## src/rtl/cpu4_pkg.sv

```systemverilog
// Shared definitions for the 4-bit nibble CPU slice: bus widths, memory-controller
// FSM states and the CPU bus-phase encoding.
package cpu4_pkg;

  localparam int unsigned CPU4_ADDR_W = 6;
  localparam int unsigned CPU4_DATA_W = 4;

  // cpu_wcyc encoding: address phase vs. write-back data phase
  localparam logic CPU4_PHASE_ADDR  = 1'b0;
  localparam logic CPU4_PHASE_WDATA = 1'b1;

  typedef enum logic [1:0] {
    ST_RUN   = 2'd0,
    ST_LOAD  = 2'd1,
    ST_FLUSH = 2'd2
  } mem_state_e;

endpackage

```

## src/rtl/cpu4_prog_mem_if.sv

```systemverilog
// Loader and CPU bus bundle for cpu4_prog_mem; master drives loader/CPU side,
// slave is the memory.
interface cpu4_prog_mem_if
  import cpu4_pkg::*;
#(
  parameter int unsigned ADDR_W = CPU4_ADDR_W,
  parameter int unsigned DATA_W = CPU4_DATA_W
);

  logic              prog_en;
  logic              prog_valid;
  logic [DATA_W-1:0] prog_data;
  logic              prog_ready;
  logic              prog_done;
  logic [ADDR_W-1:0] cpu_bus;
  logic              cpu_wcyc;
  logic [DATA_W-1:0] cpu_data;
  logic              cpu_hold;

  modport master (
    output prog_en, prog_valid, prog_data, cpu_bus, cpu_wcyc,
    input  prog_ready, prog_done, cpu_data, cpu_hold
  );

  modport slave (
    input  prog_en, prog_valid, prog_data, cpu_bus, cpu_wcyc,
    output prog_ready, prog_done, cpu_data, cpu_hold
  );

endinterface

```

## src/rtl/cpu4_mem_array.sv

```systemverilog
// DEPTH x DATA_W flop array: async clear, one synchronous write port,
// one combinational read port (read returns the pre-write value).
module cpu4_mem_array #(
  parameter int unsigned ADDR_W = 6,
  parameter int unsigned DATA_W = 4
) (
  input  logic              clk,
  input  logic              rst_p,
  input  logic              we,
  input  logic [ADDR_W-1:0] waddr,
  input  logic [DATA_W-1:0] wdata,
  input  logic [ADDR_W-1:0] raddr,
  output logic [DATA_W-1:0] rdata
);

  localparam int unsigned DEPTH = 1 << ADDR_W;

  logic [DATA_W-1:0] mem_q [DEPTH];

  always_ff @(posedge clk or posedge rst_p) begin
    if (rst_p) begin
      for (int i = 0; i < DEPTH; i++) mem_q[i] <= '0;
    end else if (we) begin
      mem_q[waddr] <= wdata;
    end
  end

  assign rdata = mem_q[raddr];

endmodule

```

## src/rtl/cpu4_prog_mem.sv

```systemverilog
// Program/data memory for the nibble CPU: streaming loader that holds the CPU
// in reset while filling memory, plus the CPU address-latch / write-back path.
module cpu4_prog_mem
  import cpu4_pkg::*;
#(
  parameter int unsigned ADDR_W   = CPU4_ADDR_W,
  parameter int unsigned DATA_W   = CPU4_DATA_W,
  parameter int          PROT_TOP = 0
) (
  input logic            clk,
  input logic            rst_p,
  cpu4_prog_mem_if.slave bus
);

  mem_state_e        state_q, state_d;
  logic [ADDR_W-1:0] cnt_q, cnt_d;
  logic [ADDR_W-1:0] addr_q, addr_d;
  logic              done_q, done_d;
  logic              armed_q, armed_d;
  logic              ready_q;
  logic              hold_q;

  logic              mem_we;
  logic [ADDR_W-1:0] mem_waddr;
  logic [DATA_W-1:0] mem_wdata;
  logic [DATA_W-1:0] mem_rdata;
  logic              cpu_wr_ok;

  // Signed compare keeps PROT_TOP = 0 from being a constant-true unsigned test
  assign cpu_wr_ok = (int'(addr_q) >= PROT_TOP);

  // Next-state, loader counter, address latch and write-port steering
  always_comb begin
    state_d   = state_q;
    cnt_d     = cnt_q;
    addr_d    = addr_q;
    done_d    = done_q;
    armed_d   = armed_q;
    mem_we    = 1'b0;
    mem_waddr = addr_q;
    mem_wdata = bus.cpu_bus[DATA_W-1:0];

    unique case (state_q)
      ST_RUN: begin
        if (bus.cpu_wcyc == CPU4_PHASE_ADDR) begin
          addr_d = bus.cpu_bus;
        end else if (cpu_wr_ok) begin
          mem_we = 1'b1;
        end
        // Load entry is edge-armed: prog_en must be seen low in RUN first
        if (!bus.prog_en) begin
          armed_d = 1'b1;
        end else if (armed_q) begin
          state_d = ST_LOAD;
          cnt_d   = '0;
          done_d  = 1'b0;
          armed_d = 1'b0;
        end
      end

      ST_LOAD: begin
        if (!bus.prog_en) state_d = ST_FLUSH;
        if (ready_q && bus.prog_valid) begin
          mem_we    = 1'b1;
          mem_waddr = cnt_q;
          mem_wdata = bus.prog_data;
          cnt_d     = cnt_q + 1'b1;
          if (&cnt_q) begin
            state_d = ST_FLUSH;
            done_d  = 1'b1;
          end
        end
      end

      ST_FLUSH: state_d = ST_RUN;

      default: state_d = ST_RUN;
    endcase
  end

  always_ff @(posedge clk or posedge rst_p) begin
    if (rst_p) begin
      state_q <= ST_RUN;
      cnt_q   <= '0;
      addr_q  <= '0;
      done_q  <= 1'b0;
      armed_q <= 1'b0;
      ready_q <= 1'b0;
      hold_q  <= 1'b0;
    end else begin
      state_q <= state_d;
      cnt_q   <= cnt_d;
      addr_q  <= addr_d;
      done_q  <= done_d;
      armed_q <= armed_d;
      ready_q <= (state_d == ST_LOAD);
      hold_q  <= (state_d != ST_RUN);
    end
  end

  cpu4_mem_array #(
    .ADDR_W (ADDR_W),
    .DATA_W (DATA_W)
  ) u_mem (
    .clk   (clk),
    .rst_p (rst_p),
    .we    (mem_we),
    .waddr (mem_waddr),
    .wdata (mem_wdata),
    .raddr (bus.cpu_bus),
    .rdata (mem_rdata)
  );

  assign bus.prog_ready = ready_q;
  assign bus.prog_done  = done_q;
  assign bus.cpu_hold   = hold_q;
  assign bus.cpu_data   = (bus.cpu_wcyc == CPU4_PHASE_WDATA) ? '0 : mem_rdata;

endmodule

```

## src/flat_wrapper.sv

```systemverilog
// flat-port wrapper written by rule: the top's interface ports become plain ports
module cpu4_prog_mem_flat import cpu4_pkg::*;
#(
  parameter int unsigned ADDR_W   = CPU4_ADDR_W,
  parameter int unsigned DATA_W   = CPU4_DATA_W,
  parameter int          PROT_TOP = 0
)
  (clk, rst_p, bus_prog_en, bus_prog_valid, bus_prog_data, bus_cpu_bus, bus_cpu_wcyc, bus_prog_ready, bus_prog_done, bus_cpu_data, bus_cpu_hold);
  cpu4_prog_mem_if #(.ADDR_W(ADDR_W), .DATA_W(DATA_W)) bus_i ();
  input logic clk;
  input logic rst_p;
  input wire logic [$bits(bus_i.prog_en)-1:0] bus_prog_en;
  input wire logic [$bits(bus_i.prog_valid)-1:0] bus_prog_valid;
  input wire logic [$bits(bus_i.prog_data)-1:0] bus_prog_data;
  input wire logic [$bits(bus_i.cpu_bus)-1:0] bus_cpu_bus;
  input wire logic [$bits(bus_i.cpu_wcyc)-1:0] bus_cpu_wcyc;
  output wire logic [$bits(bus_i.prog_ready)-1:0] bus_prog_ready;
  output wire logic [$bits(bus_i.prog_done)-1:0] bus_prog_done;
  output wire logic [$bits(bus_i.cpu_data)-1:0] bus_cpu_data;
  output wire logic [$bits(bus_i.cpu_hold)-1:0] bus_cpu_hold;
  assign bus_i.prog_en = bus_prog_en;
  assign bus_i.prog_valid = bus_prog_valid;
  assign bus_i.prog_data = bus_prog_data;
  assign bus_i.cpu_bus = bus_cpu_bus;
  assign bus_i.cpu_wcyc = bus_cpu_wcyc;
  assign bus_prog_ready = bus_i.prog_ready;
  assign bus_prog_done = bus_i.prog_done;
  assign bus_cpu_data = bus_i.cpu_data;
  assign bus_cpu_hold = bus_i.cpu_hold;
  cpu4_prog_mem #(.ADDR_W(ADDR_W), .DATA_W(DATA_W), .PROT_TOP(PROT_TOP)) u_core (.clk(clk), .rst_p(rst_p), .bus(bus_i));
endmodule
```

## config.mk

```make
export PLATFORM = asap7
export DESIGN_NAME = cpu4_prog_mem_flat
export DESIGN_NICKNAME = d
export VERILOG_FILES = /design/src/rtl/cpu4_pkg.sv /design/src/rtl/cpu4_prog_mem_if.sv /design/src/rtl/cpu4_mem_array.sv /design/src/rtl/cpu4_prog_mem.sv /design/src/flat_wrapper.sv
export SDC_FILE = /design/constraint.sdc
export NUM_CORES = 1
export LEC_CHECK = 0
export ABC_AREA = 1
export ABC_CLOCK_PERIOD_IN_PS = 620
export BUFFER_PORTS_ARGS = -buffer_cell BUFx2_ASAP7_75t_R
export CORE_MARGIN = 1.2
export CORE_UTILIZATION = 37
export CORNER = BC
export DETAILED_ROUTE_END_ITERATION = 8
export GPL_TIMING_DRIVEN = 0
export SYNTH_ARGS = -nofsm -noshare
export SYNTH_HDL_FRONTEND = slang
export SYNTH_SLANG_ARGS = --single-unit
```

## constraint.sdc

```tcl
# times in ps, capacitances in fF
create_clock -name clk -period 620 [get_ports clk]
set_input_delay 31 -clock clk [delete_from_list [all_inputs] [get_ports clk]]
set_output_delay 31 -clock clk [all_outputs]
set_load 1 [all_outputs]
```

==> results of run 1 <==
-- synthesized netlist by cell type (6+ instances only) --
library cell and number:
BUFx3 42, BUFx2 78, AND2x2 72, NOR2x1 119, AOI21x1 164, BUFx5 12
BUFx6f 16, INVx1 50, OAI21x1 363, NOR2x2 6, AND3x1 14, NAND2x1 133
BUFx4 6, NAND3x1 252, AO21x1 20, DFFASRHQNx1 273
-- per-layer routing --
| metal | share of wire (%) | routed length [um] | global-route usage, % |
|---|---|---|---|
| M2 | 36 | 2880 | 27.3 |
| M7 | 0 | 0 | 0 |
| M3 | 50 | 3950 | 23.5 |
| M4 | 12 | 980 | 3.45 |
| M5 | 1.9 | 149 | 1.34 |
| M6 | 0 | 0 | 0 |
-- area by class of cell --
type | count | area (um2)
Fill cell | 3407 | 395
Multi-Input combinational cell | 1156 | 136
Sequential cell | 273 | 103
Buffer | 156 | 13.9
Tie cell | 273 | 11.9
Tap cell | 241 | 7.03
Clock buffer | 25 | 6.12
Timing Repair Buffer | 29 | 3.35
Inverter | 51 | 2.27
Clock inverter | 4 | 0.554
-- where the power goes --
part	total (mW)	switching, mW	internal (mW)	leakage, nW
combinational	0.804	0.501	0.303	105
clock	0.527	0.251	0.276	6.21
sequential	1.35	0.267	1.08	34.2
-- worst max-delay path, cell delays in order, from the launching register on --
cell and delay, ps:
DFFASRHQNx1 51, NOR2x2 22, NAND2x2 25, INVx1 15, AO21x1 27, NAND2x2 20
NOR2x2 25, BUFx3 33, AND2x2 30, OAI21x1 11
-- timing repair --
item	CTS	global route
setup buffers	0	0
hold endpoints to repair	26	0
hold buffers	9	0
endpoints found under the setup margin	0	0
-- layout by cell type (no fill, tap or decap), drive strengths merged --
master     Yosys  final
DFFASRHQN    273    273
BUF          156    210
CKINVDC        0      1
NOR2         125    125
NAND3        252    252
OR2            2      2
AO21          20     20
AOI211         1      1
AO32           1      1
OA21           5      5
OAI21        363    363
INV           51     54
NAND2        136    136
AND2          73     73
AND3          14     14
TIEHI          1    273
AOI21        164    164
-- state kept, by name (all words and copies together), names as in the netlist --
| name | flops |
|---|---|
| u_core.u_mem.mem_q | 256 |
| u_core.addr_q | 6 |
| u_core.cnt_q | 6 |
| u_core.state_q | 2 |
| u_core.armed_q | 1 |
| u_core.bus.cpu_hold | 1 |
| u_core.bus.prog_done | 1 |
-- worst paths after layout --
check,startpoint,endpoint
max,u_core.state_q[0]$_DFF_PP0_,u_core.u_mem.mem_q[193]$_DFFE_PP0P_
min,bus_prog_en,u_core.bus.cpu_hold$_DFF_PP0_
max reg2reg,u_core.state_q[0]$_DFF_PP0_,u_core.u_mem.mem_q[193]$_DFFE_PP0P_
min reg2reg,u_core.u_mem.mem_q[133]$_DFFE_PP0P_,u_core.u_mem.mem_q[133]$_DFFE_PP0P_
max in group asynchronous,rst_p,u_core.u_mem.mem_q[48]$_DFFE_PP0P_
min in group asynchronous,rst_p,u_core.u_mem.mem_q[232]$_DFFE_PP0P_
-- stage by stage --
stage / hold WS, ps / cell area (um2) / setup slack (ps)
after floorplan: 35.5 / 267 / 68.6
after global placement: 37.4 / 275 / -148
after detailed placement: 37.5 / 277 / 330
after CTS: 0.260 / 284 / 325
after global routing: 1.69 / 284 / 317
final: 4.41 / 284 / 324
-- kinds of logic after synthesis --
logic type | count (synthesis) | synth area share [%]
DFF | 273 | 40.5
AOI/OAI and AO/OA | 554 | 25.1
other | 1 | 0.0171
buffers and inverters | 207 | 6.34
and+or+nand+nor | 602 | 28.0
==> metrics, run 1 <==
Final HPWL DP=between 5000 and 6000 um; port buffer count=15; clock tree sinks=~270; Die H=between 20 and 30 um; post-route minimum period=296 ps; final non-filler cell total=2208; number of global-route vias before repair=15500; Pre-antenna DRT Iters=7; Skew-Pair Late Insertion Delay=roughly 68 ps; Die W=28.7 um; Slew @ Worst Pin=129 ps; Core Rows=96; synth-to-layout area growth=11.4%; post-synthesis cell count=around 1600; register bit total from synthesis=273; Root Buffer=BUFx8; clk slew on worst S/H paths=~14 ps; Die ar.=822 um2; Reg2Reg Setup Slack=between 300 and 400 ps; largest net degree at the start of global routing=61; vias per cell=8.23; endpoints failing setup=0; Starting Density=~38%; first-pass GRT wire length=11100 um; RSZ-0062 raised after global routing=false; share of cells above drive strength 1=15.5%; Synth top area share=40.5%; CTS tree=done; I/O pin count=22; Yosys cell types=25; crit end category=flop; Hold Path Depth=5; Fmax=3380 MHz; Fin Setup TNS=0 ps; post-cts repair resize count=0; Fin. Hold Viols=0; nets=between 1500 and 2000; Finished Core Util=a little over two fifths; core area=679 um2; Startpoint Class=flop; largest cells by area after synthesis=DFFASRHQNx1 41%, OAI21x1 17%, NAND3x1 16%; H-tree levels=1; DR vias=18200; pwr dens=roughly 9400 nW/um2; Max Slew Vio Count=0; Placed Instances=2170; WP data arrival=347 ps; status=complete, no violations; slew margin rel.=59.6%; Worst Skew=7.41 ps; Remaining Overflow, GRT=0; Total Power=2.68 mW; post-synth top area cell=DFFASRHQNx1; drt drc=0; top_reg_cell synth=DFFASRHQNx1; Final period util=a little under half; R2R depth=9; syn_area_per_cell=0.156 um2; Cell Area, Synth=255 um2; final wirelength=7960 um; Max Cap Viol=0; RD Place Congestion=between 0.6 and 0.7; Num CTS Buffers=17; CP required=671 ps; HP Class=primary input to flop; GR Util All Layers=11.4%; Worst Path Max Fanout=10; initial detailed-routing violation count=377; peak supply drop=between 3 and 4 mV; warnings from Yosys=1; routed len/inst=around 3.6 um; sequential fraction of the synthesis area=40.5%; Lkg Pwr=145 nW; fraction of registers with async set or reset after synthesis=100%; WS Path Type=flop to flop; Antenna Cells=0; clk buf depth=3; Antenna Nets Post-Route=0
Power figures use the tool's default switching activity.
==> inputs of run 2 (changes only) <==
--- a/config.mk
+++ b/config.mk
@@ -6,7 +6,7 @@
 export NUM_CORES = 1
 export LEC_CHECK = 0
 export ABC_AREA = 1
-export ABC_CLOCK_PERIOD_IN_PS = 620
+export ABC_CLOCK_PERIOD_IN_PS = 300
 export BUFFER_PORTS_ARGS = -buffer_cell BUFx2_ASAP7_75t_R
 export CORE_MARGIN = 1.2
 export CORE_UTILIZATION = 37
==> constraint.sdc (replaced) <==
# times in ps, capacitances in fF
create_clock -name clk -period 300 [get_ports clk]
set_input_delay 15 -clock clk [delete_from_list [all_inputs] [get_ports clk]]
set_output_delay 15 -clock clk [all_outputs]
set_load 1 [all_outputs]
==> run 2 against run 1 <==
Net effect: the flow now finishes with violations (max-slew violations); first-iteration DRC count down 3.7%; sequential share of layout area about the same; via count down 0.17%; clock power up 100%; flip-flop and latch count unchanged; register-to-register slack worse by 310 ps; clock skew down 0.057 ps; die area unchanged; total power up 110%; sequential power up 110%; core utilization about the same; critical path type unchanged; critical endpoint is now u_core.u_mem.mem_q[98]$_DFFE_PP0P_; largest power group unchanged.
==> metrics, run 2 (synthesized netlist as in run 1, its figures left out) <==
initial detailed-routing violation count=about 360; register area=just over 100 um2; GR Util All Layers=11.4%; Startpoint Class=flop; crit-path max cell delay=52 ps; WS Path Type=flop to flop; crit end category=flop; Worst Path Max Fanout=10; drt drc=0; RSZ-0062 raised after global routing=false; Antenna Cells=0; peak supply drop=6.61 mV; Fin. Hold Viols=0; clk buf depth=3; number of buffers and inverters on the critical path=4; largest registers=u_core.u_mem.mem_q x256, u_core.addr_q x6, u_core.cnt_q x6; endpoints failing setup=0; sw power=2.12 mW; routed wl M3=3910 um; Pre-antenna DRT Iters=4; placed cell areas=between 200 and 300 um2; clk slew on worst S/H paths=15 ps; Slowest cell on crit path=DFFASRHQNx1; Critical path origin=u_core.state_q[0]$_DFF_PP0_; Final HPWL DP=about 5600 um; Hold Path Depth=5; Worst Hold Launch=bus_prog_valid; switch share=between 30% and 40%; number of global-route vias before repair=15500; Post-Layout Inst Area=284 um2; vias per cell=between 8 and 9; CP Cell Sequence=NOR2x2 > NAND2x2 > BUFx6f > OAI21x1 > INVx1 > AND3x1 > BUFx2 > BUFx2 > NAND3x1 > OAI21x1; first-pass GRT wire length=11100 um; final hold slack=6.99 ps; Remaining Overflow, GRT=0; Reg power frac=50.5%; final wirelength=around 8000 um; HP Class=primary input to flop; Largest Register=u_core.u_mem.mem_q; Worst Skew=7.35 ps; Comb pwr share=30.1%; Max Slew Vio Count=37; I/O pin count=22; core area=679 um2; WP data arrival=approximately 340 ps; Int Power=3.40 mW; Lkg Pwr=between 100 and 150 nW; status=finished with violations; Max Cap Viol=0; Slew @ Worst Pin=between 300 and 400 ps; max reg flops=~260; Skew-Pair Late Insertion Delay=between 60 and 70 ps; Detail Route M4 WL=929 um; routed len/inst=3.60 um; Core Rows=96; nets=1981; WL M2=about 3000 um; Total Power=5.52 mW; Placed Instances=2168; Fmax=3480 MHz; Die H=between 20 and 30 um; CP required=349 ps; Antenna Nets Post-Route=0; largest net degree at the start of global routing=slightly above 100; Num CTS Buffers=17; R2R depth=10; Final period util=95.9%; worst r2r src=u_core.state_q[0]$_DFF_PP0_; H-tree levels=1; area occupied by multi-input gates=136 um2; share of cells above drive strength 1=between 10% and 20%; Top delay family on crit path=buffers and inverters; synth-to-layout area growth=11.4%; Root Buffer=BUFx8; Finished Core Util=a little over two fifths; commonest non-fill, non-tap cell in the layout=OAI21x1; clock tree sinks=273; DR vias=18100; Starting Density=37.6%; failing checks=max-slew violations; Die ar.=822 um2; Die W=28.7 um; # fillers=around 3500; pwr dens=between 15000 and 20000 nW/um2; CTS tree=done; post-route minimum period=~290 ps; Clk pwr share=between 10% and 20%; commonest non-fill, non-tap cells in the layout=363 x OAI21x1, 273 x DFFASRHQNx1, 273 x TIEHIx1; RD Place Congestion=0.619; Worst path depth=10; final non-filler cell total=approximately 2200; slew margin rel.=-11.5%; port buffer count=15
run 2: changes by cell type in the layout (fill, tap and decap cells not counted), moves of 2 or more:
cell,delta
BUFx12,-2
BUFx16f,-3
BUFx3,+8
INVx4,+2
run 2: tightest hold or removal path, delay by kind of cell:
family                 cells  cell delay [ps]
AOI/OAI and AO/OA          1               15
buffers and inverters      4               56
run 2: worst paths after layout:
check,slack (ps),end
setup / recovery,12,u_core.u_mem.mem_q[98]$_DFFE_PP0P_
min in group asynchronous,14,u_core.u_mem.mem_q[111]$_DFFE_PP0P_
hold reg to reg,38,u_core.u_mem.mem_q[143]$_DFFE_PP0P_
max in group asynchronous,103,u_core.u_mem.mem_q[139]$_DFFE_PP0P_
hold / removal,7,u_core.cnt_q[3]$_DFFE_PP0P_
setup reg to reg,12,u_core.u_mem.mem_q[98]$_DFFE_PP0P_
run 2: cell type report:
type                    count  area share, %
clock inverters             7          0.205
flip-flops and latches    273           36.4
multi-input cells        1156           47.7
repair buffers             38           1.31
tie cells                 273           4.20
plain buffers             156           4.91
well taps                 241           2.47
clock buffers              22           2.00
inverters                  51          0.815
run 2: per-layer routing:
layer | vias to the layer above | GRT usage (%) | share of wire, %
M1 | 5919 | - | -
M2 | 10800 | 27.5 | 37
M3 | 1267 | 23.1 | 49
M4 | 116 | 3.50 | 12
M5 | 4 | 1.74 | 2.3
M6 | 0 | 0 | 0.063
M7 | - | 0 | 0
run 2: timing repair:
item	CTS	global route
gates resized for setup	0	1
hold endpoints to repair	110	0
setup endpoints to repair	0	11
hold buffers	13	0
setup buffers	0	7
run 2: power groups by stage:
stage / Clock [mW] / Sequential [mW] / Combinational [mW]
2_1_floorplan: 0 / 2.77 / 1.41
3_3_place_gp: 0 / 2.85 / 1.62
3_5_place_dp: 0 / 2.82 / 1.65
4_1_cts: 1.07 / 2.79 / 1.65
5_1_grt: 1.10 / 2.82 / 1.73
6_report: 1.07 / 2.79 / 1.67
run 2: through the flow:
| step | setup TNS, ps | setup slack, ps |
|---|---|---|
| floorplan | 0 | 28.9 |
| global placement | -20945 | -110 |
| detailed placement | 0 | 9.84 |
| CTS | 0 | 1.83 |
| global route | 0 | 2.49 |
| finish | 0 | 12.4 |
==> inputs of run 3 (changes only) <==
--- a/config.mk
+++ b/config.mk
@@ -11,6 +11,7 @@
 export CORE_MARGIN = 1.2
 export CORE_UTILIZATION = 37
 export CORNER = BC
+export CTS_BUF_LIST = BUFx8_ASAP7_75t_R
 export DETAILED_ROUTE_END_ITERATION = 8
 export GPL_TIMING_DRIVEN = 0
 export SYNTH_ARGS = -nofsm -noshare
==> run 3 against run 2 <==
Net effect: the run now ends clean; combinational power barely moved; highest routed layer is now M5; largest power group unchanged; worst hold slack got worse by 3.3 ps; clock skew fell by 4.2 ps; design area rose by 0.70%; first-iteration DRC count rose by 6.1%; non-clock buffer count fell by 2; critical endpoint is now u_core.u_mem.mem_q[194]$_DFFE_PP0P_; maximum frequency fell by 0.65%; largest cell class unchanged; cell count rose by 1.2%.
==> metrics, run 3 (synthesized netlist as in run 1, its figures left out) <==
routed wl M3=3940 um; Fmax=3450 MHz; core area=just under 700 um2; clk slew on worst S/H paths=11 ps; DR vias=about 18000; Final period util=a little over nine tenths; Worst Path Max Fanout=10; Placed Instances=2168; Top delay family on crit path=simple AND/OR/NAND/NOR gates; WL M2=2960 um; CP required=347 ps; Finished Core Util=42.2%; Max Slew Vio Count=0; I/O pin count=22; WS Path Type=flop to flop; Slowest cell on crit path=DFFASRHQNx1; Worst Skew=3.13 ps; Die W=28.7 um; RD Place Congestion=slightly above 0.6; nets=1998; slew margin rel.=35.2%; Slew @ Worst Pin=approximately 210 ps; routed len/inst=3.60 um; Root Buffer=BUFx8; Pre-antenna DRT Iters=4; synth-to-layout area growth=12.1%; vias per cell=8.15; Die H=28.7 um; number of global-route vias before repair=15600; Remaining Overflow, GRT=0; clk buf depth=3; Lkg Pwr=147 nW; RSZ-0062 raised after global routing=false; crit-path max cell delay=50 ps; status=complete, no violations; share of cells above drive strength 1=~17%; HP Class=primary input to asynchronous set/reset pin; largest registers=u_core.u_mem.mem_q x256, u_core.addr_q x6, u_core.cnt_q x6; clock tree sinks=273; drt drc=0; max reg flops=256; Reg2Reg Setup Slack=between 10 and 15 ps; worst r2r src=u_core.state_q[0]$_DFF_PP0_; crit end category=flop; peak supply drop=4.72 mV; GR Util All Layers=between 10 and 15%; Largest Register=u_core.u_mem.mem_q; R2R depth=9; Detail Route M4 WL=951 um; final non-filler cell total=2243; Antenna Nets Post-Route=0; Max Cap Viol=0; H-tree levels=2; endpoints failing setup=0; pwr dens=19800 nW/um2; Final HPWL DP=about 5600 um; post-cts repair resize count=0; Skew-Pair Late Insertion Delay=63 ps; Die ar.=822 um2; Starting Density=37.6%; r2r endpoint=u_core.u_mem.mem_q[194]$_DFFE_PP0P_; initial detailed-routing violation count=385; Num CTS Buffers=36; number of buffers and inverters on the critical path=2; port buffer count=15; largest net degree at the start of global routing=102; Core Rows=96; CP Cell Sequence=NOR2x2 > NAND2x2 > BUFx6f > OAI21x1 > NAND2x1 > NOR2x2 > BUFx3 > AND2x2 > OAI21x1; commonest non-fill, non-tap cells in the layout=363 x OAI21x1, 273 x DFFASRHQNx1, 273 x TIEHIx1; # fillers=3454; Fin. Hold Viols=0; Antenna Cells=0; commonest non-fill, non-tap cell in the layout=OAI21x1; Startpoint Class=flop; post-route minimum period=289 ps; final wirelength=about 8100 um; WP data arrival=337 ps; first-pass GRT wire length=11200 um; CTS tree=done
## run 3: changes by cell type in the layout (fill, tap and decap cells not counted), moves of 3 or more
cell / change
BUFx2: -3
INVx1: +6
INVx4: -3
BUFx8: +38
INVx2: +3
BUFx16f: -14
## run 3: worst max-delay path by stage
stage / startpoint / end / cells past startpoint
after floorplan: rst_p / u_core.addr_q[0]$_DFFE_PP0P_ / 1
after global placement: rst_p / u_core.cnt_q[0]$_DFFE_PP0P_ / 2
after detailed placement: u_core.state_q[0]$_DFF_PP0_ / u_core.u_mem.mem_q[194]$_DFFE_PP0P_ / 9
after CTS: u_core.state_q[0]$_DFF_PP0_ / u_core.u_mem.mem_q[194]$_DFFE_PP0P_ / 9
after global routing: u_core.state_q[0]$_DFF_PP0_ / u_core.u_mem.mem_q[193]$_DFFE_PP0P_ / 9
final: u_core.state_q[0]$_DFF_PP0_ / u_core.u_mem.mem_q[194]$_DFFE_PP0P_ / 9
## run 3: routing by layer
layer	vias up	part of all wire, %	GRT usage (%)
M7	-	0	0
M6	0	0	0
M5	0	2.6	2.21
M4	143	12	3.96
M3	1308	49	23.2
M2	10900	37	27.4
M1	5962	-	-
## run 3: worst min-delay path: cells and delay by family
family	cells	cell delay (ps)
buf+inv	5	62
## run 3: report_power, final
group,internal (mW),switching [mW]
sequential,2.24,0.555
clock,0.673,0.538
combinational,0.627,1.04
total,3.54,2.13
## run 3: stage by stage
step	setup TNS, ps	cell area, um2	setup slack [ps]	hold slack [ps]	power, mW
2_1_floorplan	0	267	28.9	19.5	4.18
3_3_place_gp	-20945	275	-110	37.2	4.46
3_5_place_dp	0	277	9.84	37.8	4.46
4_1_cts	0	286	4.65	0.391	5.65
5_1_grt	0	286	3.17	0.741	5.81
6_report	0	286	10.6	3.70	5.67
## run 3: repair_timing
action,in CTS,in global routing
setup endpoints to repair,0,8
hold endpoints to repair,109,0
setup buffers,0,7
hold buffers,11,0
## run 3: area by class of cell
class	instances	area, um2	area share [%]
buffer	156	13.9	4.87
clock buffer	44	7.70	2.69
clock inverter	13	0.729	0.255
inverter	51	2.32	0.810
multi-input combinational	1156	136	47.4
sequential	273	103	36.1
tap	241	7.03	2.45
tie	273	11.9	4.17
timing repair buffer	36	3.59	1.25
